Note: the PDK is modified. The flow below ran on ASAP7 with modified .lib files, in which the cells' delays, pin capacitances and power were randomly rescaled. The results are therefore not those of the original ASAP7. The other PDK files (.lef, .gds, wire RC) are unchanged.

$ cat src/rtl/uart_rx_fifo.sv
// UART receiver with 3-sample majority voting, glitch/parity/framing/break detection
// and a first-word-fall-through output FIFO with valid/ready handshake.
module uart_rx_fifo #(
    parameter int pMAX_BITS    = 9,
    parameter int pFIFO_DEPTH  = 16,
    parameter int pSYNC_STAGES = 2
) (
    input  logic                           clk,
    input  logic                           reset_n,
    input  logic [15:0]                    bit_rate,
    input  logic [3:0]                     data_bits,
    input  logic [1:0]                     stop_bits,
    input  logic                           parity_bit,
    input  logic                           parity_enabled,
    input  logic                           parity_accept_errors,
    input  logic                           rxd,
    output logic [pMAX_BITS-1:0]           m_data,
    output logic [2:0]                     m_flags,
    output logic                           m_valid,
    input  logic                           m_ready,
    output logic [$clog2(pFIFO_DEPTH):0]   fifo_count,
    output logic                           overrun,
    input  logic                           clear_overrun,
    output logic [15:0]                    discard_count,
    output logic                           busy
);
    localparam int AW = $clog2(pFIFO_DEPTH);
    localparam int WW = pMAX_BITS + 3;
    localparam logic [AW:0] DEPTH = (AW+1)'(pFIFO_DEPTH);
    localparam logic [3:0]  MAXB  = 4'(pMAX_BITS);

    localparam logic [2:0] S_IDLE   = 3'd0;
    localparam logic [2:0] S_START  = 3'd1;
    localparam logic [2:0] S_DATA   = 3'd2;
    localparam logic [2:0] S_PARITY = 3'd3;
    localparam logic [2:0] S_STOP   = 3'd4;
    localparam logic [2:0] S_WAITH  = 3'd5;

    // Synchroniser resets high so reset release never looks like a start edge
    logic [pSYNC_STAGES-1:0] sync_q;
    logic                    prev_q;
    logic                    rxd_s;

    always_ff @(posedge clk or negedge reset_n) begin
        if (!reset_n) begin
            sync_q <= '1;
            prev_q <= 1'b1;
        end else begin
            sync_q <= {sync_q[pSYNC_STAGES-2:0], rxd};
            prev_q <= rxd_s;
        end
    end
    assign rxd_s = sync_q[pSYNC_STAGES-1];

    logic [2:0]           state_q, state_d;
    logic [15:0]          cnt_q, cnt_d, br_q, br_d, half;
    logic [3:0]           nb_q, nb_d, idx_q, idx_d;
    logic                 sb2_q, sb2_d, pen_q, pen_d, podd_q, podd_d, acc_q, acc_d;
    logic                 s0_q, s0_d, s1_q, s1_d;
    logic                 par_q, par_d, zero_q, zero_d, perr_q, perr_d, ferr_q, ferr_d;
    logic [pMAX_BITS-1:0] data_q, data_d;
    logic                 vote, s_vote, bit_end, last_stop;
    logic                 push, discard;
    logic [WW-1:0]        push_word;

    assign half      = {1'b0, br_q[15:1]};
    assign s_vote    = (cnt_q == half + 16'd1);
    assign bit_end   = (cnt_q == br_q - 16'd1);
    assign vote      = (s0_q & s1_q) | (s0_q & rxd_s) | (s1_q & rxd_s);
    assign last_stop = (idx_q == {3'b000, sb2_q});

    always_comb begin
        state_d = state_q;  cnt_d  = bit_end ? 16'd0 : cnt_q + 16'd1;
        br_d    = br_q;     nb_d   = nb_q;   idx_d  = idx_q;
        sb2_d   = sb2_q;    pen_d  = pen_q;  podd_d = podd_q; acc_d = acc_q;
        s0_d    = s0_q;     s1_d   = s1_q;
        par_d   = par_q;    zero_d = zero_q; perr_d = perr_q; ferr_d = ferr_q;
        data_d  = data_q;
        push    = 1'b0;     discard = 1'b0;  push_word = '0;
        if (cnt_q == half - 16'd1) s0_d = rxd_s;
        if (cnt_q == half)         s1_d = rxd_s;
        case (state_q)
            S_IDLE: begin
                if (prev_q && !rxd_s) begin
                    // Detection cycle is count 0 of the start bit; latch config here only
                    state_d = S_START;
                    cnt_d   = 16'd1;
                    br_d    = (bit_rate < 16'd4) ? 16'd4 : bit_rate;
                    nb_d    = (data_bits < 4'd5) ? 4'd5 : (data_bits > MAXB) ? MAXB : data_bits;
                    sb2_d   = stop_bits[1];
                    pen_d   = parity_enabled;
                    podd_d  = parity_bit;
                    acc_d   = parity_accept_errors;
                    idx_d   = '0;
                    data_d  = '0;
                    par_d   = 1'b0; zero_d = 1'b1; perr_d = 1'b0; ferr_d = 1'b0;
                end
            end
            S_START: begin
                if (s_vote && vote) state_d = S_IDLE;
                else if (bit_end)   state_d = S_DATA;
            end
            S_DATA: begin
                if (s_vote) begin
                    data_d[idx_q] = vote;
                    par_d  = par_q ^ vote;
                    zero_d = zero_q & ~vote;
                end
                if (bit_end) begin
                    if (idx_q == nb_q - 4'd1) begin
                        idx_d   = '0;
                        state_d = pen_q ? S_PARITY : S_STOP;
                    end else begin
                        idx_d = idx_q + 4'd1;
                    end
                end
            end
            S_PARITY: begin
                if (s_vote) begin
                    perr_d = ((par_q ^ vote) != podd_q);
                    zero_d = zero_q & ~vote;
                end
                if (bit_end) state_d = S_STOP;
            end
            S_STOP: begin
                if (s_vote && last_stop) begin
                    // Frame is resolved mid last stop bit so a back-to-back start is caught
                    if (zero_q && !vote) begin
                        push      = 1'b1;
                        push_word = {3'b110, {pMAX_BITS{1'b0}}};
                        state_d   = S_WAITH;
                    end else if (perr_q && !acc_q) begin
                        discard = 1'b1;
                        state_d = S_IDLE;
                    end else begin
                        push      = 1'b1;
                        push_word = {1'b0, ferr_q | ~vote, perr_q, data_q};
                        state_d   = S_IDLE;
                    end
                end else begin
                    if (s_vote)  ferr_d = ferr_q | ~vote;
                    if (bit_end) idx_d  = idx_q + 4'd1;
                end
            end
            S_WAITH: if (rxd_s) state_d = S_IDLE;
            default: state_d = S_IDLE;
        endcase
    end

    always_ff @(posedge clk or negedge reset_n) begin
        if (!reset_n) begin
            state_q <= S_IDLE; cnt_q <= '0; br_q <= 16'd4; nb_q <= 4'd5; idx_q <= '0;
            sb2_q <= 1'b0; pen_q <= 1'b0; podd_q <= 1'b0; acc_q <= 1'b0;
            s0_q <= 1'b1; s1_q <= 1'b1;
            par_q <= 1'b0; zero_q <= 1'b0; perr_q <= 1'b0; ferr_q <= 1'b0;
            data_q <= '0;
        end else begin
            state_q <= state_d; cnt_q <= cnt_d; br_q <= br_d; nb_q <= nb_d; idx_q <= idx_d;
            sb2_q <= sb2_d; pen_q <= pen_d; podd_q <= podd_d; acc_q <= acc_d;
            s0_q <= s0_d; s1_q <= s1_d;
            par_q <= par_d; zero_q <= zero_d; perr_q <= perr_d; ferr_q <= ferr_d;
            data_q <= data_d;
        end
    end

    logic [WW-1:0] mem_q [pFIFO_DEPTH];
    logic [AW-1:0] wr_q, rd_q;
    logic [AW:0]   fcnt_q;
    logic          full, pop, wr_en, ovf;
    logic          overrun_q;
    logic [15:0]   disc_q;

    assign full  = (fcnt_q == DEPTH);
    assign pop   = m_valid & m_ready;
    assign wr_en = push & (~full | pop);
    assign ovf   = push & full & ~pop;

    always_ff @(posedge clk) begin
        if (wr_en) mem_q[wr_q] <= push_word;
    end

    always_ff @(posedge clk or negedge reset_n) begin
        if (!reset_n) begin
            wr_q <= '0; rd_q <= '0; fcnt_q <= '0; overrun_q <= 1'b0; disc_q <= '0;
        end else begin
            if (wr_en) wr_q <= wr_q + 1'b1;
            if (pop)   rd_q <= rd_q + 1'b1;
            case ({wr_en, pop})
                2'b10:   fcnt_q <= fcnt_q + 1'b1;
                2'b01:   fcnt_q <= fcnt_q - 1'b1;
                default: fcnt_q <= fcnt_q;
            endcase
            // A new loss wins over a coincident clear
            overrun_q <= ovf | (overrun_q & ~clear_overrun);
            if (discard && disc_q != 16'hFFFF) disc_q <= disc_q + 16'd1;
        end
    end

    assign m_valid             = (fcnt_q != '0);
    assign {m_flags, m_data}   = m_valid ? mem_q[rd_q] : '0;
    assign fifo_count          = fcnt_q;
    assign overrun             = overrun_q;
    assign discard_count       = disc_q;
    assign busy                = (state_q != S_IDLE);
endmodule

$ cat config.mk
export PLATFORM = asap7
export DESIGN_NAME = uart_rx_fifo
export DESIGN_NICKNAME = d
export VERILOG_FILES = /design/src/rtl/uart_rx_fifo.sv
export SDC_FILE = /design/constraint.sdc
export NUM_CORES = 1
export LEC_CHECK = 0
export BUFFER_PORTS_ARGS = -buffer_cell BUFx2_ASAP7_75t_R
export CELL_PAD_IN_SITES_DETAIL_PLACEMENT = 1
export CELL_PAD_IN_SITES_GLOBAL_PLACEMENT = 2
export CORE_MARGIN = 1
export CORE_UTILIZATION = 30
export CORNER = TC
export CTS_CLUSTER_SIZE = 10
export DETAILED_ROUTE_END_ITERATION = 7
export GPL_TIMING_DRIVEN = 0
export PLACE_DENSITY = 0.63
export SLEW_MARGIN = 20
export SYNTH_ARGS = -nofsm -noshare
export SYNTH_HDL_FRONTEND = slang
export SYNTH_SLANG_ARGS = --single-unit
export TC_NLDM_LIB_FILES = /design/modified/asap7sc7p5t_AO_RVT_TT_nldm_211120.lib /design/modified/asap7sc7p5t_INVBUF_RVT_TT_nldm_220122.lib /design/modified/asap7sc7p5t_OA_RVT_TT_nldm_211120.lib /design/modified/asap7sc7p5t_SIMPLE_RVT_TT_nldm_211120.lib /design/modified/asap7sc7p5t_SEQ_RVT_TT_nldm_220123.lib
$ cat constraint.sdc
# times in ps, capacitances in fF
create_clock -name clk -period 950 [get_ports clk]
set_input_delay 47.5 -clock clk [delete_from_list [all_inputs] [get_ports clk]]
set_output_delay 47.5 -clock clk [all_outputs]
set_load 1 [all_outputs]
$ cat asap7_excerpts/config.mk
# From asap7/config.mk (excerpt)
# The design's config.mk overrides what is set with ?=.
export DONT_USE_CELLS          = *x1p*_ASAP7* *xp*_ASAP7*
export DONT_USE_CELLS          += SDF* ICG*
export PLACE_DENSITY ?= 0.60
export MIN_ROUTING_LAYER       ?= M2
export MIN_CLK_ROUTING_LAYER   ?= M4
export MAX_ROUTING_LAYER       ?= M7
$ cat asap7_excerpts/tech.lef
# From asap7/lef/asap7_tech_1x_201209.lef (excerpt)
LAYER M2
  TYPE ROUTING ;
  DIRECTION HORIZONTAL ;
  WIDTH 0.018 ;
  PITCH 0.045 0.036 ;
END M2
LAYER M3
  TYPE ROUTING ;
  DIRECTION VERTICAL ;
  PITCH 0.036 ;
  WIDTH 0.018 ;
END M3
LAYER M4
  TYPE ROUTING ;
  DIRECTION HORIZONTAL ;
  PITCH 0.048 ;
  WIDTH 0.024 ;
END M4
LAYER M5
  TYPE ROUTING ;
  DIRECTION VERTICAL ;
  PITCH 0.048 ;
  WIDTH 0.024 ;
END M5
LAYER M6
  TYPE ROUTING ;
  DIRECTION HORIZONTAL ;
  PITCH 0.064 ;
  WIDTH 0.032 ;
END M6
LAYER M7
  TYPE ROUTING ;
  DIRECTION VERTICAL ;
  PITCH 0.064 ;
  WIDTH 0.032 ;
  TYPE ROUTING ;
  DIRECTION VERTICAL ;
END M7
# From asap7/lef/asap7sc7p5t_28_R_1x_220121a.lef (excerpt)
SITE asap7sc7p5t
  CLASS CORE ;
  SIZE 0.054 BY 0.270 ;
END asap7sc7p5t
$ cat asap7_excerpts/setRC.tcl
# From asap7/setRC.tcl (excerpt)
# Resistance in kohm and capacitance in fF, per um of wire. Final timing uses extracted values instead.
set_layer_rc -layer M2 -resistance 4.62311E-02 -capacitance 1.84542E-01
set_layer_rc -layer M3 -resistance 3.63251E-02 -capacitance 1.53955E-01
set_layer_rc -layer M4 -resistance 2.03083E-02 -capacitance 1.89434E-01
set_layer_rc -layer M5 -resistance 1.93005E-02 -capacitance 1.71593E-01
set_layer_rc -layer M6 -resistance 1.18619E-02 -capacitance 1.76146E-01
set_layer_rc -layer M7 -resistance 1.25311E-02 -capacitance 1.47030E-01
set_wire_rc -signal -resistance 3.23151E-02 -capacitance 1.73323E-01
set_wire_rc -clock -resistance 5.13971E-02 -capacitance 1.44549E-01
$ cat asap7_excerpts/modified/cells.lib
/* modified .lib (not the original values) */
/* Excerpt of the modified library that the flow read. Cells: for some kinds of gate, the type with
   the most instances after synthesis (run 1). Some cells of the worst setup path after layout (run
   1) are included. Some of that path's arcs have their delay table, with only the index points near
   the path's slews and loads. Of an arc's conditions, only those that set its delay on the path are
   kept. The other tables are samples, cut to their first index points. Units and nominal
   conditions, the same in each file, are given once. Everything else is left out. */
/* /design/modified/asap7sc7p5t_AO_RVT_TT_nldm_211120.lib (modified) */
library (asap7sc7p5t_AO_RVT_TT_nldm_211120) {
  delay_model : table_lookup;
  capacitive_load_unit (1,ff);
  leakage_power_unit : "1pW";
  time_unit : "1ps";
  voltage_unit : "1V";
  input_threshold_pct_fall : 50;
  input_threshold_pct_rise : 50;
  nom_voltage : 0.7;
  output_threshold_pct_fall : 50;
  output_threshold_pct_rise : 50;
  slew_lower_threshold_pct_fall : 10;
  slew_lower_threshold_pct_rise : 10;
  slew_upper_threshold_pct_fall : 90;
  slew_upper_threshold_pct_rise : 90;
  lu_table_template (delay_template_7x7_x1) {
    variable_1 : input_net_transition;
    variable_2 : total_output_net_capacitance;
  }
  cell (AO21x1_ASAP7_75t_R) {
    area : 0.08748;
    leakage_power () {
      value : 59.4532;
    }
    pin (Y) {
      direction : output;
      function : "(A1 * A2) + (B)";
      max_capacitance : 46.08;
    }
    pin (A1) {
      direction : input;
      capacitance : 0.394778;
    }
    pin (A2) {
      direction : input;
      capacitance : 0.404714;
    }
    pin (B) {
      direction : input;
      capacitance : 0.405223;
    }
  }
  cell (AO222x2_ASAP7_75t_R) {
    area : 0.17496;
    pin (Y) {
      direction : output;
      function : "(A1 * A2) + (B1 * B2) + (C1 * C2)";
      max_capacitance : 92.16;
      timing () {
        related_pin : "C1";
        timing_sense : positive_unate;
        timing_type : combinational;
        when : "(A1 * !A2 * B1 * !B2 * C2)";
        cell_fall (delay_template_7x7_x1) {
          index_1 ("5, 10, 20, 40");
          index_2 ("1.44, 2.88");
          values ( \
            "25.8659, 28.733", \
            "26.5792, 29.4432", \
            "28.2097, 31.0751", \
            "32.2186, 34.8795" \
          );
        }
      }
    }
    pin (A1) {
      direction : input;
      capacitance : 0.389051;
    }
    pin (A2) {
      direction : input;
      capacitance : 0.365413;
    }
    pin (B1) {
      direction : input;
      capacitance : 0.386523;
    }
    pin (B2) {
      direction : input;
      capacitance : 0.354323;
    }
    pin (C1) {
      direction : input;
      capacitance : 0.418292;
    }
    pin (C2) {
      direction : input;
      capacitance : 0.387509;
    }
  }
}
/* /design/modified/asap7sc7p5t_INVBUF_RVT_TT_nldm_220122.lib (modified) */
library (asap7sc7p5t_INVBUF_RVT_TT_nldm_211120) {
  lu_table_template (delay_template_7x7_x1) {
    variable_1 : input_net_transition;
    variable_2 : total_output_net_capacitance;
  }
  cell (BUFx2_ASAP7_75t_R) {
    area : 0.0729;
    leakage_power () {
      value : 88.6769;
    }
    pin (Y) {
      direction : output;
      function : "A";
      max_capacitance : 92.16;
      timing () {
        related_pin : "A";
        timing_sense : positive_unate;
        timing_type : combinational;
        cell_rise (delay_template_7x7_x1) {
          index_1 ("40, 80");
          index_2 ("5.76, 11.52");
          values ( \
            "39.3503, 51.5975", \
            "47.2919, 59.605" \
          );
        }
      }
    }
    pin (A) {
      direction : input;
      capacitance : 0.475508;
    }
  }
  cell (INVx1_ASAP7_75t_R) {
    area : 0.04374;
    leakage_power () {
      value : 50.1356;
    }
    pin (Y) {
      direction : output;
      function : "!A";
      max_capacitance : 46.08;
      timing () {
        related_pin : "A";
        timing_sense : negative_unate;
        timing_type : combinational;
        cell_rise (delay_template_7x7_x1) {
          index_1 ("5, 10");
          index_2 ("0.72, 1.44, 2.88");
          values ( \
            "4.48965, 6.39681, 10.1241", \
            "5.65458, 7.55034, 11.2534" \
          );
        }
      }
    }
    pin (A) {
      direction : input;
      capacitance : 0.60133;
    }
  }
}
/* /design/modified/asap7sc7p5t_OA_RVT_TT_nldm_211120.lib (modified) */
library (asap7sc7p5t_OA_RVT_TT_nldm_211120) {
  lu_table_template (delay_template_7x7_x1) {
    variable_1 : input_net_transition;
    variable_2 : total_output_net_capacitance;
  }
  power_lut_template (power_template_7x7_x1) {
    variable_1 : input_transition_time;
    variable_2 : total_output_net_capacitance;
  }
  cell (OA21x2_ASAP7_75t_R) {
    area : 0.10206;
    leakage_power () {
      value : 81.7981;
    }
    pin (Y) {
      direction : output;
      function : "(A1 * B) + (A2 * B)";
      max_capacitance : 92.16;
      timing () {
        related_pin : "A1";
        timing_sense : positive_unate;
        timing_type : combinational;
        cell_rise (delay_template_7x7_x1) {
          index_1 ("40, 80");
          index_2 ("1.44, 2.88, 5.76");
          values ( \
            "22.6229, 25.2853, 29.8714", \
            "28.1461, 30.8801, 35.5139" \
          );
        }
      }
      internal_power () {
        related_pin : "B";
        when : "(!A1 * A2)";
        rise_power (power_template_7x7_x1) {
          index_1 ("5, 10");
          index_2 ("1.44, 2.88, 5.76");
          values ( \
            "0.19566, 0.205116, 0.214709", \
            "0.191489, 0.200659, 0.210498" \
          );
        }
      }
    }
    pin (A1) {
      direction : input;
      capacitance : 0.477028;
    }
    pin (A2) {
      direction : input;
      capacitance : 0.503006;
    }
    pin (B) {
      direction : input;
      capacitance : 0.492482;
    }
  }
}
/* /design/modified/asap7sc7p5t_SIMPLE_RVT_TT_nldm_211120.lib (modified) */
library (asap7sc7p5t_SIMPLE_RVT_TT_nldm_211120) {
  lu_table_template (delay_template_7x7_x1) {
    variable_1 : input_net_transition;
    variable_2 : total_output_net_capacitance;
  }
  power_lut_template (power_template_7x7_x1) {
    variable_1 : input_transition_time;
    variable_2 : total_output_net_capacitance;
  }
  cell (AND2x2_ASAP7_75t_R) {
    area : 0.08748;
    leakage_power () {
      value : 92.8673;
    }
    pin (Y) {
      direction : output;
      function : "(A * B)";
      max_capacitance : 92.16;
      timing () {
        related_pin : "A";
        timing_sense : positive_unate;
        timing_type : combinational;
        cell_rise (delay_template_7x7_x1) {
          index_1 ("5, 10");
          index_2 ("1.44, 2.88");
          values ( \
            "14.7162, 17.4298", \
            "15.6335, 18.339" \
          );
        }
      }
    }
    pin (A) {
      direction : input;
      capacitance : 0.333495;
    }
    pin (B) {
      direction : input;
      capacitance : 0.363162;
    }
  }
  cell (FAx1_ASAP7_75t_R) {
    area : 0.20412;
    leakage_power () {
      value : 184.604;
    }
    pin (CON) {
      direction : output;
      function : "(!A * !B) + (!A * !CI) + (!B * !CI)";
      max_capacitance : 46.08;
      timing () {
        related_pin : "A";
        timing_sense : negative_unate;
        timing_type : combinational;
        cell_rise (delay_template_7x7_x1) {
          index_1 ("5, 10, 20");
          index_2 ("0.72, 1.44");
          values ( \
            "19.4293, 25.1288", \
            "21.0477, 26.8016", \
            "23.9436, 29.6903" \
          );
        }
      }
    }
    pin (SN) {
      direction : output;
      function : "(A * B * !CI) + (A * !B * CI) + (!A * B * CI) + (!A * !B * !CI)";
      max_capacitance : 46.08;
    }
    pin (A) {
      direction : input;
      capacitance : 1.2606;
    }
    pin (B) {
      direction : input;
      capacitance : 1.37773;
    }
    pin (CI) {
      direction : input;
      capacitance : 1.03118;
    }
  }
  cell (NAND2x1_ASAP7_75t_R) {
    area : 0.08748;
    leakage_power () {
      value : 49.2672;
    }
    pin (Y) {
      direction : output;
      function : "(!A) + (!B)";
      max_capacitance : 46.08;
      timing () {
        related_pin : "A";
        timing_sense : negative_unate;
        timing_type : combinational;
        cell_rise (delay_template_7x7_x1) {
          index_1 ("5, 10, 20");
          index_2 ("0.72, 1.44, 2.88");
          values ( \
            "8.19791, 10.5396, 15.107", \
            "9.55307, 11.9717, 16.5238", \
            "12.4431, 14.8161, 19.4246" \
          );
        }
      }
      internal_power () {
        related_pin : "B";
        rise_power (power_template_7x7_x1) {
          index_1 ("5, 10, 20");
          index_2 ("0.72, 1.44");
          values ( \
            "0.292781, 0.304428", \
            "0.281263, 0.290388", \
            "0.269869, 0.276812" \
          );
        }
      }
    }
    pin (A) {
      direction : input;
      capacitance : 0.970379;
    }
    pin (B) {
      direction : input;
      capacitance : 0.970524;
    }
  }
  cell (NOR2x1_ASAP7_75t_R) {
    area : 0.08748;
    leakage_power () {
      value : 41.0314;
    }
    pin (Y) {
      direction : output;
      function : "(!A * !B)";
      max_capacitance : 46.08;
      timing () {
        related_pin : "B";
        timing_sense : negative_unate;
        timing_type : combinational;
        cell_rise (delay_template_7x7_x1) {
          index_1 ("10, 20, 40");
          index_2 ("2.88, 5.76, 11.52");
          values ( \
            "15.984, 25.7588, 45.2877", \
            "18.812, 28.6201, 48.0846", \
            "24.2387, 34.3192, 53.8338" \
          );
        }
      }
    }
    pin (A) {
      direction : input;
      capacitance : 0.821115;
    }
    pin (B) {
      direction : input;
      capacitance : 0.834088;
    }
  }
  cell (OR2x2_ASAP7_75t_R) {
    area : 0.08748;
    pin (Y) {
      direction : output;
      function : "(A) + (B)";
      max_capacitance : 92.16;
      timing () {
        related_pin : "A";
        timing_sense : positive_unate;
        timing_type : combinational;
        cell_fall (delay_template_7x7_x1) {
          index_1 ("40, 80");
          index_2 ("1.44, 2.88");
          values ( \
            "24.2568, 26.8823", \
            "29.433, 32.2136" \
          );
        }
      }
    }
    pin (A) {
      direction : input;
      capacitance : 0.46618;
    }
    pin (B) {
      direction : input;
      capacitance : 0.479103;
    }
  }
  cell (OR3x1_ASAP7_75t_R) {
    area : 0.08748;
    leakage_power () {
      value : 54.3326;
    }
    pin (Y) {
      direction : output;
      function : "(A) + (B) + (C)";
      max_capacitance : 46.08;
    }
    pin (A) {
      direction : input;
      capacitance : 0.544188;
    }
    pin (B) {
      direction : input;
      capacitance : 0.508817;
    }
    pin (C) {
      direction : input;
      capacitance : 0.50908;
    }
  }
  cell (TIEHIx1_ASAP7_75t_R) {
    area : 0.04374;
    leakage_power () {
      value : 0.648856;
    }
    pin (H) {
      direction : output;
      function : "1";
    }
  }
  cell (XNOR2x2_ASAP7_75t_R) {
    area : 0.16038;
    leakage_power () {
      value : 118.269;
    }
    pin (Y) {
      direction : output;
      function : "(A * B) + (!A * !B)";
      max_capacitance : 92.16;
      timing () {
        related_pin : "A";
        timing_sense : positive_unate;
        timing_type : combinational;
        when : "B";
        cell_rise (delay_template_7x7_x1) {
          index_1 ("5, 10");
          index_2 ("1.44, 2.88, 5.76");
          values ( \
            "23.6847, 27.6819, 34.5462", \
            "24.9335, 28.9302, 35.7959" \
          );
        }
      }
    }
    pin (A) {
      direction : input;
      capacitance : 0.758671;
    }
    pin (B) {
      direction : input;
      capacitance : 0.733471;
    }
  }
}
/* /design/modified/asap7sc7p5t_SEQ_RVT_TT_nldm_220123.lib (modified) */
library (asap7sc7p5t_SEQ_RVT_TT_nldm_220123) {
  lu_table_template (delay_template_7x7) {
    variable_1 : input_net_transition;
    variable_2 : total_output_net_capacitance;
  }
  power_lut_template (passive_power_template_7x1) {
    variable_1 : input_transition_time;
  }
  cell (DFFASRHQNx1_ASAP7_75t_R) {
    area : 0.37908;
    pin (QN) {
      direction : output;
      function : "IQN";
      max_capacitance : 46.08;
      timing () {
        related_pin : "CLK";
        timing_sense : non_unate;
        timing_type : rising_edge;
        cell_fall (delay_template_7x7) {
          index_1 ("5, 10, 20");
          index_2 ("0.72, 1.44, 2.88");
          values ( \
            "52.8395, 58.7143, 67.8883", \
            "54.5681, 60.4565, 69.6349", \
            "57.9591, 63.8491, 73.0293" \
          );
        }
      }
    }
    pin (CLK) {
      direction : input;
      capacitance : 0.462899;
    }
    pin (D) {
      direction : input;
      capacitance : 0.561679;
    }
    pin (RESETN) {
      direction : input;
      capacitance : 0.73979;
    }
    pin (SETN) {
      direction : input;
      capacitance : 1.07945;
    }
    ff (IQN,IQNN) {
      clear : "!SETN";
      clocked_on : "CLK";
      next_state : "!D";
      preset : "!RESETN";
    }
  }
  cell (DFFHQNx1_ASAP7_75t_R) {
    area : 0.2916;
    leakage_power () {
      value : 144.734;
    }
    pin (QN) {
      direction : output;
      function : "IQN";
      max_capacitance : 46.08;
    }
    pin (CLK) {
      direction : input;
      capacitance : 0.474736;
      internal_power () {
        when : "(!D * !QN)";
        fall_power (passive_power_template_7x1) {
          index_1 ("5, 10");
          values ( \
            "0.682866, 0.678782" \
          );
        }
      }
    }
    pin (D) {
      direction : input;
      capacitance : 0.558822;
    }
    ff (IQN,IQNN) {
      clocked_on : "CLK";
      next_state : "!D";
    }
  }
}
The following results are with the modified .lib, not the original.
======== Cells and area after synthesis (run 1), for the excerpt's cell types ========
instances and area
  cell                           number  area (sq um)
  NAND2x1                        260     22.745
  OA21x2                         247     25.209
  DFFHQNx1                       192     55.987
  BUFx2                          138     10.060
  INVx1                          128     5.599
  AO21x1                         127     11.110
  AND2x2                         103     9.010
  DFFASRHQNx1                    95      36.013
  OR3x1                          70      6.124
  XNOR2x2                        56      8.981
  NOR2x1                         38      3.324
  OR2x2                          33      2.887
  FAx1                           2       0.408
  AO222x2                        1       0.175
  TIEHIx1                        1       0.044
  types not in the excerpt (25)  317     37.893
  all cells                      1808    235.569

======== Slew, load and delay along the final worst setup path (run 1) ========
Loads are pin plus wire capacitance. Wire resistance can move a delay away from a plain table lookup.
start of the path
  path type ............................... register to register
  launch clock arrival .................... 94.9 ps
arc by arc
  cell         timing arc  edge in and out  input wire delay (ps)  slew at the input (ps)  load (fF)  cell delay (ps)  arrival at the output (ps)
  DFFASRHQNx1  CLK to QN   rise to fall     0.0                    11.4                    1.21       59.0             153.9
  BUFx6f       A to Y      fall to fall     0.1                    25.7                    6.01       26.5             180.5
  OR4x1        D to Y      fall to fall     1.2                    13.7                    1.13       30.9             212.5
  BUFx6f       A to Y      fall to fall     0.1                    13.2                    7.62       22.9             235.5
  OR4x1        A to Y      fall to fall     2.0                    16.4                    3.88       36.6             274.1
  OR4x1        C to Y      fall to fall     0.5                    28.1                    1.38       33.6             308.3
  AO222x2      C1 to Y     fall to fall     0.1                    14.8                    1.77       27.9             336.3
  OR4x1        C to Y      fall to fall     0.2                    11.1                    6.91       47.3             383.8
  OR3x1        C to Y      fall to fall     0.5                    44.0                    7.10       44.6             428.9
  OR2x2        A to Y      fall to fall     1.7                    44.0                    0.67       23.4             453.9
  BUFx3        A to Y      fall to fall     0.1                    7.1                     8.10       27.1             481.1
  NOR2x1       B to Y      fall to rise     0.8                    25.5                    9.02       39.1             520.9
  BUFx2        A to Y      rise to rise     3.7                    77.5                    9.67       53.7             578.3
  OA21x2       A1 to Y     rise to rise     3.0                    53.8                    0.63       23.0             604.3
at the end point
  arrival ................................. 604.4 ps
  data required time ...................... 1027.3 ps
  slack ................................... 422.9 ps

The following results are with the modified .lib, not the original.
==> results of run 1 <==
critical path, stage by stage (launching register included):
cell and delay (ps):
DFFASRHQNx1 59, BUFx6f 26, OR4x1 31, BUFx6f 23, OR4x1 37, OR4x1 34, AO222x2 28, OR4x1 47
OR3x1 45, OR2x2 23, BUFx3 27, NOR2x1 39, BUFx2 54, OA21x2 23
cell families after synthesis:
logic type,count (synthesis),synth area share
AO/OA/AOI/OAI,500,0.220
buffers and inverters,314,0.0947
flip-flops,287,0.391
XOR/XNOR,81,0.0551
AND/OR/NAND/NOR,621,0.237
other,1,0.000186
adder cells (fa/ha/maj),4,0.00285
cell type report:
cell class	count	area share
buffer	186	0.0623
sequential	287	0.343
clock inverter	3	0.00168
timing repair buffer	114	0.0339
inverter	128	0.0209
tap	258	0.0280
clock buffer	49	0.0429
tie	95	0.0155
multi-input combinational	1206	0.452
stage by stage:
step | worst slack [ps] | area, µm²
floorplan | 492 | 240
global placement | 426 | 252
detailed placement | 425 | 253
CTS | 418 | 268
global route | 407 | 268
finish | 423 | 268
metal layers:
layer  up-vias  track usage
M5           0       0.0110
M1        6374            -
M2        9749        0.204
M3         504        0.180
M7           -            0
M6           0            0
M4          82       0.0160
Yosys cell counts (2+ instances only):
cell type and count:
BUFx12f 8, NAND2x1 260, OAI21x1 31, NOR2x1 38, BUFx4f 6, XNOR2x2 56
AOI21x1 14, BUFx6f 15, BUFx3 19, XOR2x2 25, OA211x2 61, INVx1 128
AND3x1 52, FAx1 2, OA21x2 247, AOI211x1 4, DFFASRHQNx1 95, OR4x1 25
OR3x1 70, MAJx2 2, AO21x1 127, AND4x1 16, AO32x1 3, AO22x1 4
AND2x2 103, BUFx2 138, OR2x2 33, AND5x1 8, OR5x1 12, AO221x1 2
DFFHQNx1 192, NOR3x1 4
sequential cells by signal, summed over array words and instances (netlist names), 2 cells and up:
name           flops
mem_q            192
br_q              16
cnt_q             16
discard_count     16
data_q             9
fifo_count         5
idx_q              4
nb_q               4
rd_q               4
wr_q               4
state_q            3
sync_q             2
worst max-delay path by stage:
stage	from	slack, ps	depth (start not counted)	to
CTS	br_q[4]	418	13	mem_q[12][6]
floorplan	br_q[3]	492	16	fifo_count[3]
global placement	br_q[3]	426	13	mem_q[15][6]
finish	br_q[4]	423	13	mem_q[3][5]
global route	br_q[4]	407	13	mem_q[15][6]
detailed placement	br_q[4]	425	13	mem_q[15][6]
power groups by stage:
| stage | Clock, mW | Combinational (mW) | Sequential, mW |
|---|---|---|---|
| floorplan | 0 | 0.784 | 0.490 |
| global placement | 0 | 0.924 | 0.497 |
| global route | 0.470 | 0.969 | 0.490 |
| CTS | 0.457 | 0.934 | 0.488 |
| finish | 0.451 | 0.930 | 0.487 |
| detailed placement | 0 | 0.928 | 0.497 |
==> flow_summary_export.csv, run 1 <==
group,metric,value,unit
status,status,"completed",
logic_synthesis,yosysUniqueCellTypes,40,
route,drtIter0Drc,185,
global_routing,grt_max_degree,34,
sta,relSlewSlack,0.667,
global_routing,first_global_vias,15830,
pwr,p_switching,0.516,mW
setup_path,r2r-end,"mem_q[3][5]",
sta,grt_setup_unrepaired,"false",
clock_network,clkSinkCount,287,
logic_synthesis,yosysTopAreaCellShare,0.238,
setup_path,endpoint_kind,"flop",
setup_path,critPathRequiredTime,1027,ps
pwr,power_switching_share,0.276,
logic_synthesis,yosysTopAreaCell,"DFFHQNx1",
clock_network,root_buffer,"BUFx8",
setup_path,r2r_cells,13,
setup_path,criticalPathCategory,"flop to flop",
logic_synthesis,ys_seq_area_frac,0.391,
sta,hold_slack,8.92,ps
clock_network,clk_latency,95,ps
clock_network,cts-hold-fix-buffers,47,
cells_and_area,fin_nets,2084,
clock_network,cts.repair.resized,0,
cells_and_area,register_area,92.0,µm²
pwr,p_seq_frac,0.261,
sta,hold_viol,0,
logic_synthesis,syn-mean-instance-area,0.130,µm²
route,routed_wirelength,6.39,mm
logic_synthesis,synth_ff_type,"DFFHQNx1",
sta,period_share,0.555,
clock_network,path_clk_slew,11,ps
floorplanning,chipWidth,30.0,µm
cells_and_area,multiInputGateArea,121,µm²
cells_and_area,n_fill_cell,4401,
logic_synthesis,synth_area_leaders,"DFFHQNx1 (24%), DFFASRHQNx1 (15%), OA21x2 (11%)",
route,wl_m2,2.82,mm
global_routing,grt_overflow,0,
route,vias,16709,
pwr,peakVddDrop,1880,µV
floorplanning,start_util,0.303,
clock_network,tritoncts,"built",
setup_path,worstPathArrival,604,ps
logic_synthesis,syn-cell-area,236,µm²
logic_synthesis,async_flop_share,0.331,
placed_design,gp_congestion,0.561,
cells_and_area,area.growth.synth_to_final,13.9,%
cells_and_area,layoutNonFillerInstCount,2326,
sta,worst_clock_skew,9.31,ps
clock_network,htreeDepth,2,
cells_and_area,layout-drive-gt1-share,0.427,
pwr,p_clk_frac,0.242,
route,top_layer_used,"M5",
logic_synthesis,ys_warn_count,1,
floorplanning,pin_count,66,
cells_and_area,diodes,0,
cells_and_area,final_common_cell,"BUFx2",
sta,tightest_slew,106,ps
cells_and_area,fin_util,0.345,
pwr,internal_power,1.35,mW
floorplanning,floorplan.rows,103,
pwr,comb_power_share,0.498,
floorplanning,die_h,30.0,µm
setup_path,r2r-start,"br_q[4]",
setup_path,ff2ff_setup_slack,423,ps
pwr,p_leak,145,nW
sta,slew_viol_final,0,
route,dr_wl_m3,3.20,mm
route,drc,0,
route,drt-wirelength-per-cell,2.75,µm
route,dr.pass1.iters,3,
clock_network,cts_buffer_depth,3,
logic_synthesis,syn_inst,1808,
global_routing,track_usage,0.0850,
route,ant_nets,0,
sta,fin_setup_tns,0,ps
sta,period_needed,527,ps
run,maxCapViolCount,0,
global_routing,grt_pass1_wl,9.46,mm
setup_path,crit_path_start_kind,"flop",
route,wl_m4,276,µm
pwr,p_total,1.87,mW
cells_and_area,final_cell_mix,"BUFx2 (262), NAND2x1 (260), OA21x2 (247)",
logic_synthesis,yosys_register_bits,287,
placed_design,placed_cells,2227,
hold_path,hold_path_class,"primary input to async pin",
clock_network,cts_buffers,34,
placed_design,io_buffers,64,
placed_design,dpl.hpwl,4.75,mm
sta,setup_viol,0,
floorplanning,core_region_area,778,µm²
clock_network,cts_setup_buffers,0,
setup_path,crit_fanout,10,
floorplanning,die_area,901,µm²
sta,max_freq,1900,MHz
route,vias_per_cell,7.18,
pwr,pwr_density_cell,6970,nW/µm²
No activity file was read; power rests on OpenSTA's default activity.
==> inputs of run 2 (changes only) <==
--- a/config.mk
+++ b/config.mk
@@ -5,6 +5,7 @@
 export SDC_FILE = /design/constraint.sdc
 export NUM_CORES = 1
 export LEC_CHECK = 0
+export ABC_AREA = 1
 export BUFFER_PORTS_ARGS = -buffer_cell BUFx2_ASAP7_75t_R
 export CELL_PAD_IN_SITES_DETAIL_PLACEMENT = 1
 export CELL_PAD_IN_SITES_GLOBAL_PLACEMENT = 2
@@ -14,7 +15,7 @@
 export CTS_CLUSTER_SIZE = 10
 export DETAILED_ROUTE_END_ITERATION = 7
 export GPL_TIMING_DRIVEN = 0
-export PLACE_DENSITY = 0.63
+export PLACE_DENSITY = 0.65
 export SLEW_MARGIN = 20
 export SYNTH_ARGS = -nofsm -noshare
 export SYNTH_HDL_FRONTEND = slang
==> constraint.sdc (replaced) <==
# times in ps, capacitances in fF
create_clock -name clk -period 430 [get_ports clk]
set_input_delay 21.5 -clock clk [delete_from_list [all_inputs] [get_ports clk]]
set_output_delay 21.5 -clock clk [all_outputs]
set_load 1 [all_outputs]
The following results are with the modified .lib, not the original.
==> run 2 against run 1 <==
  * Sequential cell count stayed put
  * Final cell count rose by 15%
  * Sequential share of layout area fell by 4.7 points
  * Count of clock-buffer cells in the layout fell by 2
  * Register-to-register slack worse by 410 ps
==> flow_summary_export.csv, run 2 <==
group,metric,value,unit
logic_synthesis,ys_warn_count,1,
floorplanning,chipWidth,32.1,µm
cells_and_area,area.growth.synth_to_final,14.6,%
setup_path,crit_path_start_kind,"flop",
clock_network,root_buffer,"BUFx8",
logic_synthesis,synth.most_common_cell,"OAI21x1",
logic_synthesis,synth_commonest_cells,"OAI21x1 (293), INVx1 (278), AO21x1 (195), DFFHQNx1 (192), BUFx2 (163)",
cells_and_area,final_cell_mix,"BUFx2 (328), OAI21x1 (293), INVx1 (278)",
pwr,peakVddDrop,3960,µV
route,dr.pass1.iters,4,
setup_path,worstPathArrival,394,ps
route,vias,19739,
sta,worst_clock_skew,9.70,ps
cells_and_area,diodes,0,
pwr,internal_power,2.98,mW
logic_synthesis,syn_inst,2079,
clock_network,tritoncts,"built",
sta,hold_slack,2.29,ps
cells_and_area,register_area,92.0,µm²
logic_synthesis,ys_seq_area_frac,0.339,
clock_network,clk_latency,98,ps
pwr,p_switching,1.37,mW
placed_design,dpl.hpwl,5.74,mm
floorplanning,floorplan.rows,111,
logic_synthesis,yosysUniqueCellTypes,42,
cells_and_area,final_common_cell,"BUFx2",
route,drtIter0Drc,378,
cells_and_area,largest_reg_flops,192,
cells_and_area,fin_nets,2425,
setup_path,path_cells,"NOR2x1, INVx1, BUFx2, OA21x2, OA211x2, OR3x1, AOI21x1, BUFx2",
floorplanning,die_h,32.1,µm
pwr,p_leak,155,nW
hold_path,hold_path_class,"primary input to flop",
placed_design,io_buffers,64,
placed_design,placed_cells,2517,
logic_synthesis,synth_area_leaders,"DFFHQNx1 (21%), DFFASRHQNx1 (13%), OAI21x1 (13%)",
hold_path,min_path_cells,5,
setup_path,criticalPathCategory,"flop to primary output",
floorplanning,pin_count,66,
clock_network,clkSinkCount,287,
setup_path,crit_fanout,10,
logic_synthesis,syn-cell-area,271,µm²
route,drc,0,
sta,slew_viol_final,0,
pwr,p_total,4.36,mW
clock_network,cts_buffer_depth,3,
run,maxCapViolCount,0,
sta,hold_viol,0,
pwr,p_seq_frac,0.249,
logic_synthesis,yosys_register_bits,287,
cells_and_area,top_register,"mem_q",
pwr,pwr_density_cell,14000,nW/µm²
sta,period_share,0.967,
cells_and_area,layoutNonFillerInstCount,2686,
setup_path,endpoint_kind,"primary output",
floorplanning,core_region_area,900,µm²
sta,setup_ws,14.3,ps
global_routing,first_global_vias,18369,
clock_network,htreeDepth,2,
setup_path,path_common_cell,"BUFx2",
setup_path,cp_slowest_stage_delay,76,ps
sta,max_freq,2410,MHz
floorplanning,die_area,1030,µm²
cells_and_area,n_fill_cell,5072,
pwr,comb_power_share,0.522,
pwr,p_clk_frac,0.229,
placed_design,gp_congestion,0.578,
sta,fin_setup_tns,0,ps
clock_network,cts_buffers,34,
cells_and_area,multiInputGateArea,151,µm²
pwr,power_switching_share,0.315,
logic_synthesis,syn-mean-instance-area,0.131,µm²
setup_path,r2r_cells,16,
clock_network,path_clk_slew,13,ps
global_routing,track_usage,0.0879,
route,vias_per_cell,7.35,
setup_path,critPathRequiredTime,409,ps
global_routing,grt_overflow,0,
logic_synthesis,synth_ff_type,"DFFHQNx1",
global_routing,grt_max_degree,36,
route,ant_nets,0,
status,status,"completed",
placed_design,place_area,289,µm²
sta,period_needed,416,ps
placed_design,pre_cts_ws,-9.03,ps
cells_and_area,final_cell_area,311,µm²
route,drt-wirelength-per-cell,2.83,µm
logic_synthesis,async_flop_share,0.331,
sta,tightest_slew,180,ps
sta,grt_setup_unrepaired,"true",
route,routed_wirelength,7.61,mm
cells_and_area,fin_util,0.346,
logic_synthesis,yosysTopAreaCellShare,0.206,
setup_path,crit_slowest_cell,"DFFASRHQNx1",
cells_and_area,layout-drive-gt1-share,0.316,
global_routing,grt_pass1_wl,11.2,mm
sta,setup_viol,0,
logic_synthesis,yosysTopAreaCell,"DFFHQNx1",
floorplanning,start_util,0.302,
sta,relSlewSlack,0.436,
## run 2: cell count changes in the layout (fill, tap and decap cells not counted), moves of 28 or more
cell | before | now
AO31x2 | 1 | 86
BUFx2 | 262 | 328
OA21x2 | 247 | 67
BUFx3 | 19 | 47
AO21x1 | 127 | 195
XNOR2x2 | 56 | 6
NAND2x1 | 260 | 94
OR3x1 | 70 | 41
AND2x2 | 103 | 52
OAI21x1 | 31 | 293
NOR2x1 | 38 | 116
AOI21x1 | 14 | 102
INVx1 | 128 | 278
## run 2: kinds of logic (layout without fill, tap and decap cells)
| family | count (synthesis) | count (layout) | synth area share |
|---|---|---|---|
| AOI/OAI and AO/OA | 832 | 832 | 0.377 |
| other | 1 | 95 | 0.000161 |
| xor gates and xnor gates | 42 | 42 | 0.0248 |
| adders and majority gates | 3 | 3 | 0.00199 |
| DFF | 287 | 287 | 0.339 |
| buffers and inverters | 481 | 716 | 0.105 |
| and+or+nand+nor | 433 | 433 | 0.152 |
## run 2: routing by layer
metal  wire, µm  GRT usage  vias up
M7            0          0        -
M6            0          0        0
M5          113     0.0109        0
M4          380     0.0145       92
M3         3820      0.186      614
M2         3300      0.213    11544
M1            -          -     7489
## run 2: final timing paths
path	slack [ps]	startpoint	endpoint
worst min register to register	37	sync_q[0]	sync_q[1]
min in group asynchronous	12	reset_n	br_q[8]
max in group asynchronous	319	reset_n	br_q[2]
worst max register to register	16	br_q[8]	fifo_count[2]
worst min-delay path	2	m_ready	rd_q[1]
worst max-delay path	14	rd_q[1]	m_flags[2]
## run 2: critical path: cells and delay by family, from the launching register on
family / cells / cell delay [ps]
AO/OA/AOI/OAI: 3 / 59
AND/OR/NAND/NOR: 2 / 58
flip-flops: 1 / 76
buffers and inverters: 3 / 97
## run 2: layout make-up
class                      instances  area share
clock inverter                     4     0.00347
inverter                         278      0.0391
clock buffer                      47      0.0358
timing repair buffer             186      0.0471
buffer                           201      0.0530
multi-input combinational       1310       0.487
tap                              278      0.0261
tie                               95      0.0134
sequential                       287       0.296
## run 2: power groups by stage
stage,Combinational (mW),Clock [mW],Sequential (mW)
floorplan,1.82,0,1.09
global placement,2.17,0,1.11
detailed placement,2.18,0,1.11
CTS,2.26,1.01,1.09
global route,2.37,1.04,1.09
finish,2.27,0.999,1.08
## run 2: timing repair
item	in CTS	in global routing
gates resized for setup	6	15
setup buffers	6	18
pin swaps	5	8
endpoints found under the setup margin	17	157
cloned	0	0
hold buffers	96	0
endpoints found under the hold margin	73	0
==> inputs of run 3 (changes only) <==
--- a/config.mk
+++ b/config.mk
@@ -9,6 +9,7 @@
 export BUFFER_PORTS_ARGS = -buffer_cell BUFx2_ASAP7_75t_R
 export CELL_PAD_IN_SITES_DETAIL_PLACEMENT = 1
 export CELL_PAD_IN_SITES_GLOBAL_PLACEMENT = 2
+export CORE_ASPECT_RATIO = 0.8
 export CORE_MARGIN = 1
 export CORE_UTILIZATION = 30
 export CORNER = TC
@@ -21,3 +22,4 @@
 export SYNTH_HDL_FRONTEND = slang
 export SYNTH_SLANG_ARGS = --single-unit
 export TC_NLDM_LIB_FILES = /design/modified/asap7sc7p5t_AO_RVT_TT_nldm_211120.lib /design/modified/asap7sc7p5t_INVBUF_RVT_TT_nldm_220122.lib /design/modified/asap7sc7p5t_OA_RVT_TT_nldm_211120.lib /design/modified/asap7sc7p5t_SIMPLE_RVT_TT_nldm_211120.lib /design/modified/asap7sc7p5t_SEQ_RVT_TT_nldm_220123.lib
+export TNS_END_PERCENT = 1
The following results are with the modified .lib, not the original.
==> run 3 against run 2 <==
  * Register-to-register slack about the same
  * Global-route usage increased by 0.41 points
  * Wire length increased by 4.9%
  * First-iteration DRC count increased by 2.6%
  * Total power decreased by 0.23%
  * Non-clock buffer count unchanged
  * Hold slack improved by 8.6 ps
  * Utilization about the same
  * Combinational power about the same
  * Die area about the same
  * Setup slack got worse by 2.4 ps
  * Critical endpoint is now m_data[0]
  * Largest cell class unchanged
==> flow_summary_export.csv, run 3 (synthesized netlist as in run 2, its figures left out) <==
group,metric,value,unit
route,ant_nets,0,
sta,max_freq,2390,MHz
sta,hold_slack,10.9,ps
cells_and_area,final_cell_area,310,µm²
cells_and_area,n_fill_cell,5100,
cells_and_area,diodes,0,
route,vias_per_cell,7.65,
setup_path,endpoint_kind,"primary output",
cells_and_area,final_cell_mix,"BUFx2 (324), OAI21x1 (293), INVx1 (278)",
clock_network,tritoncts,"built",
setup_path,crit_fanout,10,
sta,setup_viol,0,
pwr,p_total,4.34,mW
sta,period_share,0.972,
floorplanning,die_area,1030,µm²
global_routing,grt_pass1_wl,11.5,mm
pwr,pwr_density_cell,14000,nW/µm²
clock_network,root_buffer,"BUFx8",
route,dr.pass1.iters,4,
floorplanning,core_region_area,898,µm²
clock_network,htreeDepth,2,
floorplanning,floorplan.rows,99,
hold_path,hold_path_class,"primary input to flop",
pwr,p_leak,155,nW
setup_path,criticalPathCategory,"flop to primary output",
cells_and_area,layout-drive-gt1-share,0.315,
pwr,peakVddDrop,3840,µV
status,status,"completed",
clock_network,clkSinkCount,287,
global_routing,grt_max_degree,39,
placed_design,dpl.hpwl,6.02,mm
floorplanning,chipWidth,35.6,µm
cells_and_area,final_common_cell,"BUFx2",
placed_design,io_buffers,64,
floorplanning,pin_count,66,
sta,worst_clock_skew,10.3,ps
sta,grt_setup_unrepaired,"true",
setup_path,worstPathArrival,397,ps
setup_path,crit_path_start_kind,"flop",
cells_and_area,top_register,"mem_q",
cells_and_area,fin_nets,2425,
sta,hold_viol,0,
global_routing,first_global_vias,18584,
placed_design,gp_congestion,0.595,
route,vias,20299,
floorplanning,start_util,0.302,
clock_network,cts_buffer_depth,3,
global_routing,grt_overflow,0,
global_routing,track_usage,0.0920,
sta,relSlewSlack,0.341,
clock_network,path_clk_slew,13,ps
sta,period_needed,418,ps
cells_and_area,area.growth.synth_to_final,14.2,%
sta,fin_setup_tns,0,ps
route,drc,0,
sta,tightest_slew,211,ps
route,drt-wirelength-per-cell,3.01,µm
cells_and_area,largest_reg_flops,192,
sta,slew_viol_final,0,
clock_network,cts_buffers,34,
placed_design,place_area,288,µm²
floorplanning,die_h,28.9,µm
setup_path,critPathRequiredTime,409,ps
route,drtIter0Drc,388,
route,routed_wirelength,7.99,mm
run,maxCapViolCount,0,
clock_network,clk_latency,97,ps
==> run 3: worst paths after layout <==
path                              start            to  slack [ps]  depth (start not counted)
min in group asynchronous       reset_n       br_q[8]          11                          6
setup / recovery                rd_q[0]     m_data[0]          12                          9
hold reg to reg               sync_q[0]     sync_q[1]          44                          1
setup reg to reg               br_q[10]  mem_q[11][7]          17                         16
max in group asynchronous       reset_n       br_q[2]         274                          6
hold / removal             data_bits[3]       nb_q[3]          11                          6
==> run 3: layer usage <==
layer	global-route usage	routed length (µm)	part of all wire	up-vias
M4	0.0163	446	0.056	107
M5	0.0133	137	0.017	0
M7	0	0	0	-
M3	0.178	3690	0.46	798
M1	-	-	-	7487
M6	0	0	0	0
M2	0.241	3710	0.46	11907
==> run 3: worst max-delay path: stages (launching register included) <==
cell	delay, ps
DFFASRHQNx1	77
INVx1	21
NOR2x1	25
INVx1	27
BUFx3	42
OA21x2	21
OA211x2	24
OR3x1	25
AOI21x1	11
BUFx2	21
==> run 3: report_power, final <==
group / switching (mW) / internal [mW]
Clock: 0.342 / 0.631
Sequential: 0.0757 / 1.01
Combinational: 0.963 / 1.32
Total: 1.38 / 2.96
==> run 3: repair_timing <==
action / 4_1_cts / 5_1_grt
hold endpoints to repair: 97 / 0
setup endpoints to repair: 11 / 159
hold buffers: 97 / 0
setup buffers: 5 / 16
pin swaps: 2 / 9
resized for setup: 5 / 18
==> run 3: stage by stage <==
stage,utilization,setup WS [ps],std cells
2_1_floorplan,-,38.3,2173
3_3_place_gp,0.320,-7.74,2485
3_5_place_dp,0.321,-12.2,2488
4_1_cts,0.343,0.0786,2637
5_1_grt,0.345,-2.74,2653
6_report,0.345,11.9,2653
==> run 3: layout make-up <==
class / count / area [µm²] / area share
Clock inverter: 4 / 0.962 / 0.00310
Timing Repair Buffer: 185 / 14.7 / 0.0475
Tie cell: 95 / 4.16 / 0.0134
Clock buffer: 44 / 10.9 / 0.0352
Inverter: 278 / 12.2 / 0.0392
Tap cell: 248 / 7.23 / 0.0233
Multi-Input combinational cell: 1310 / 151 / 0.488
Buffer: 202 / 16.6 / 0.0536
Sequential cell: 287 / 92.0 / 0.297
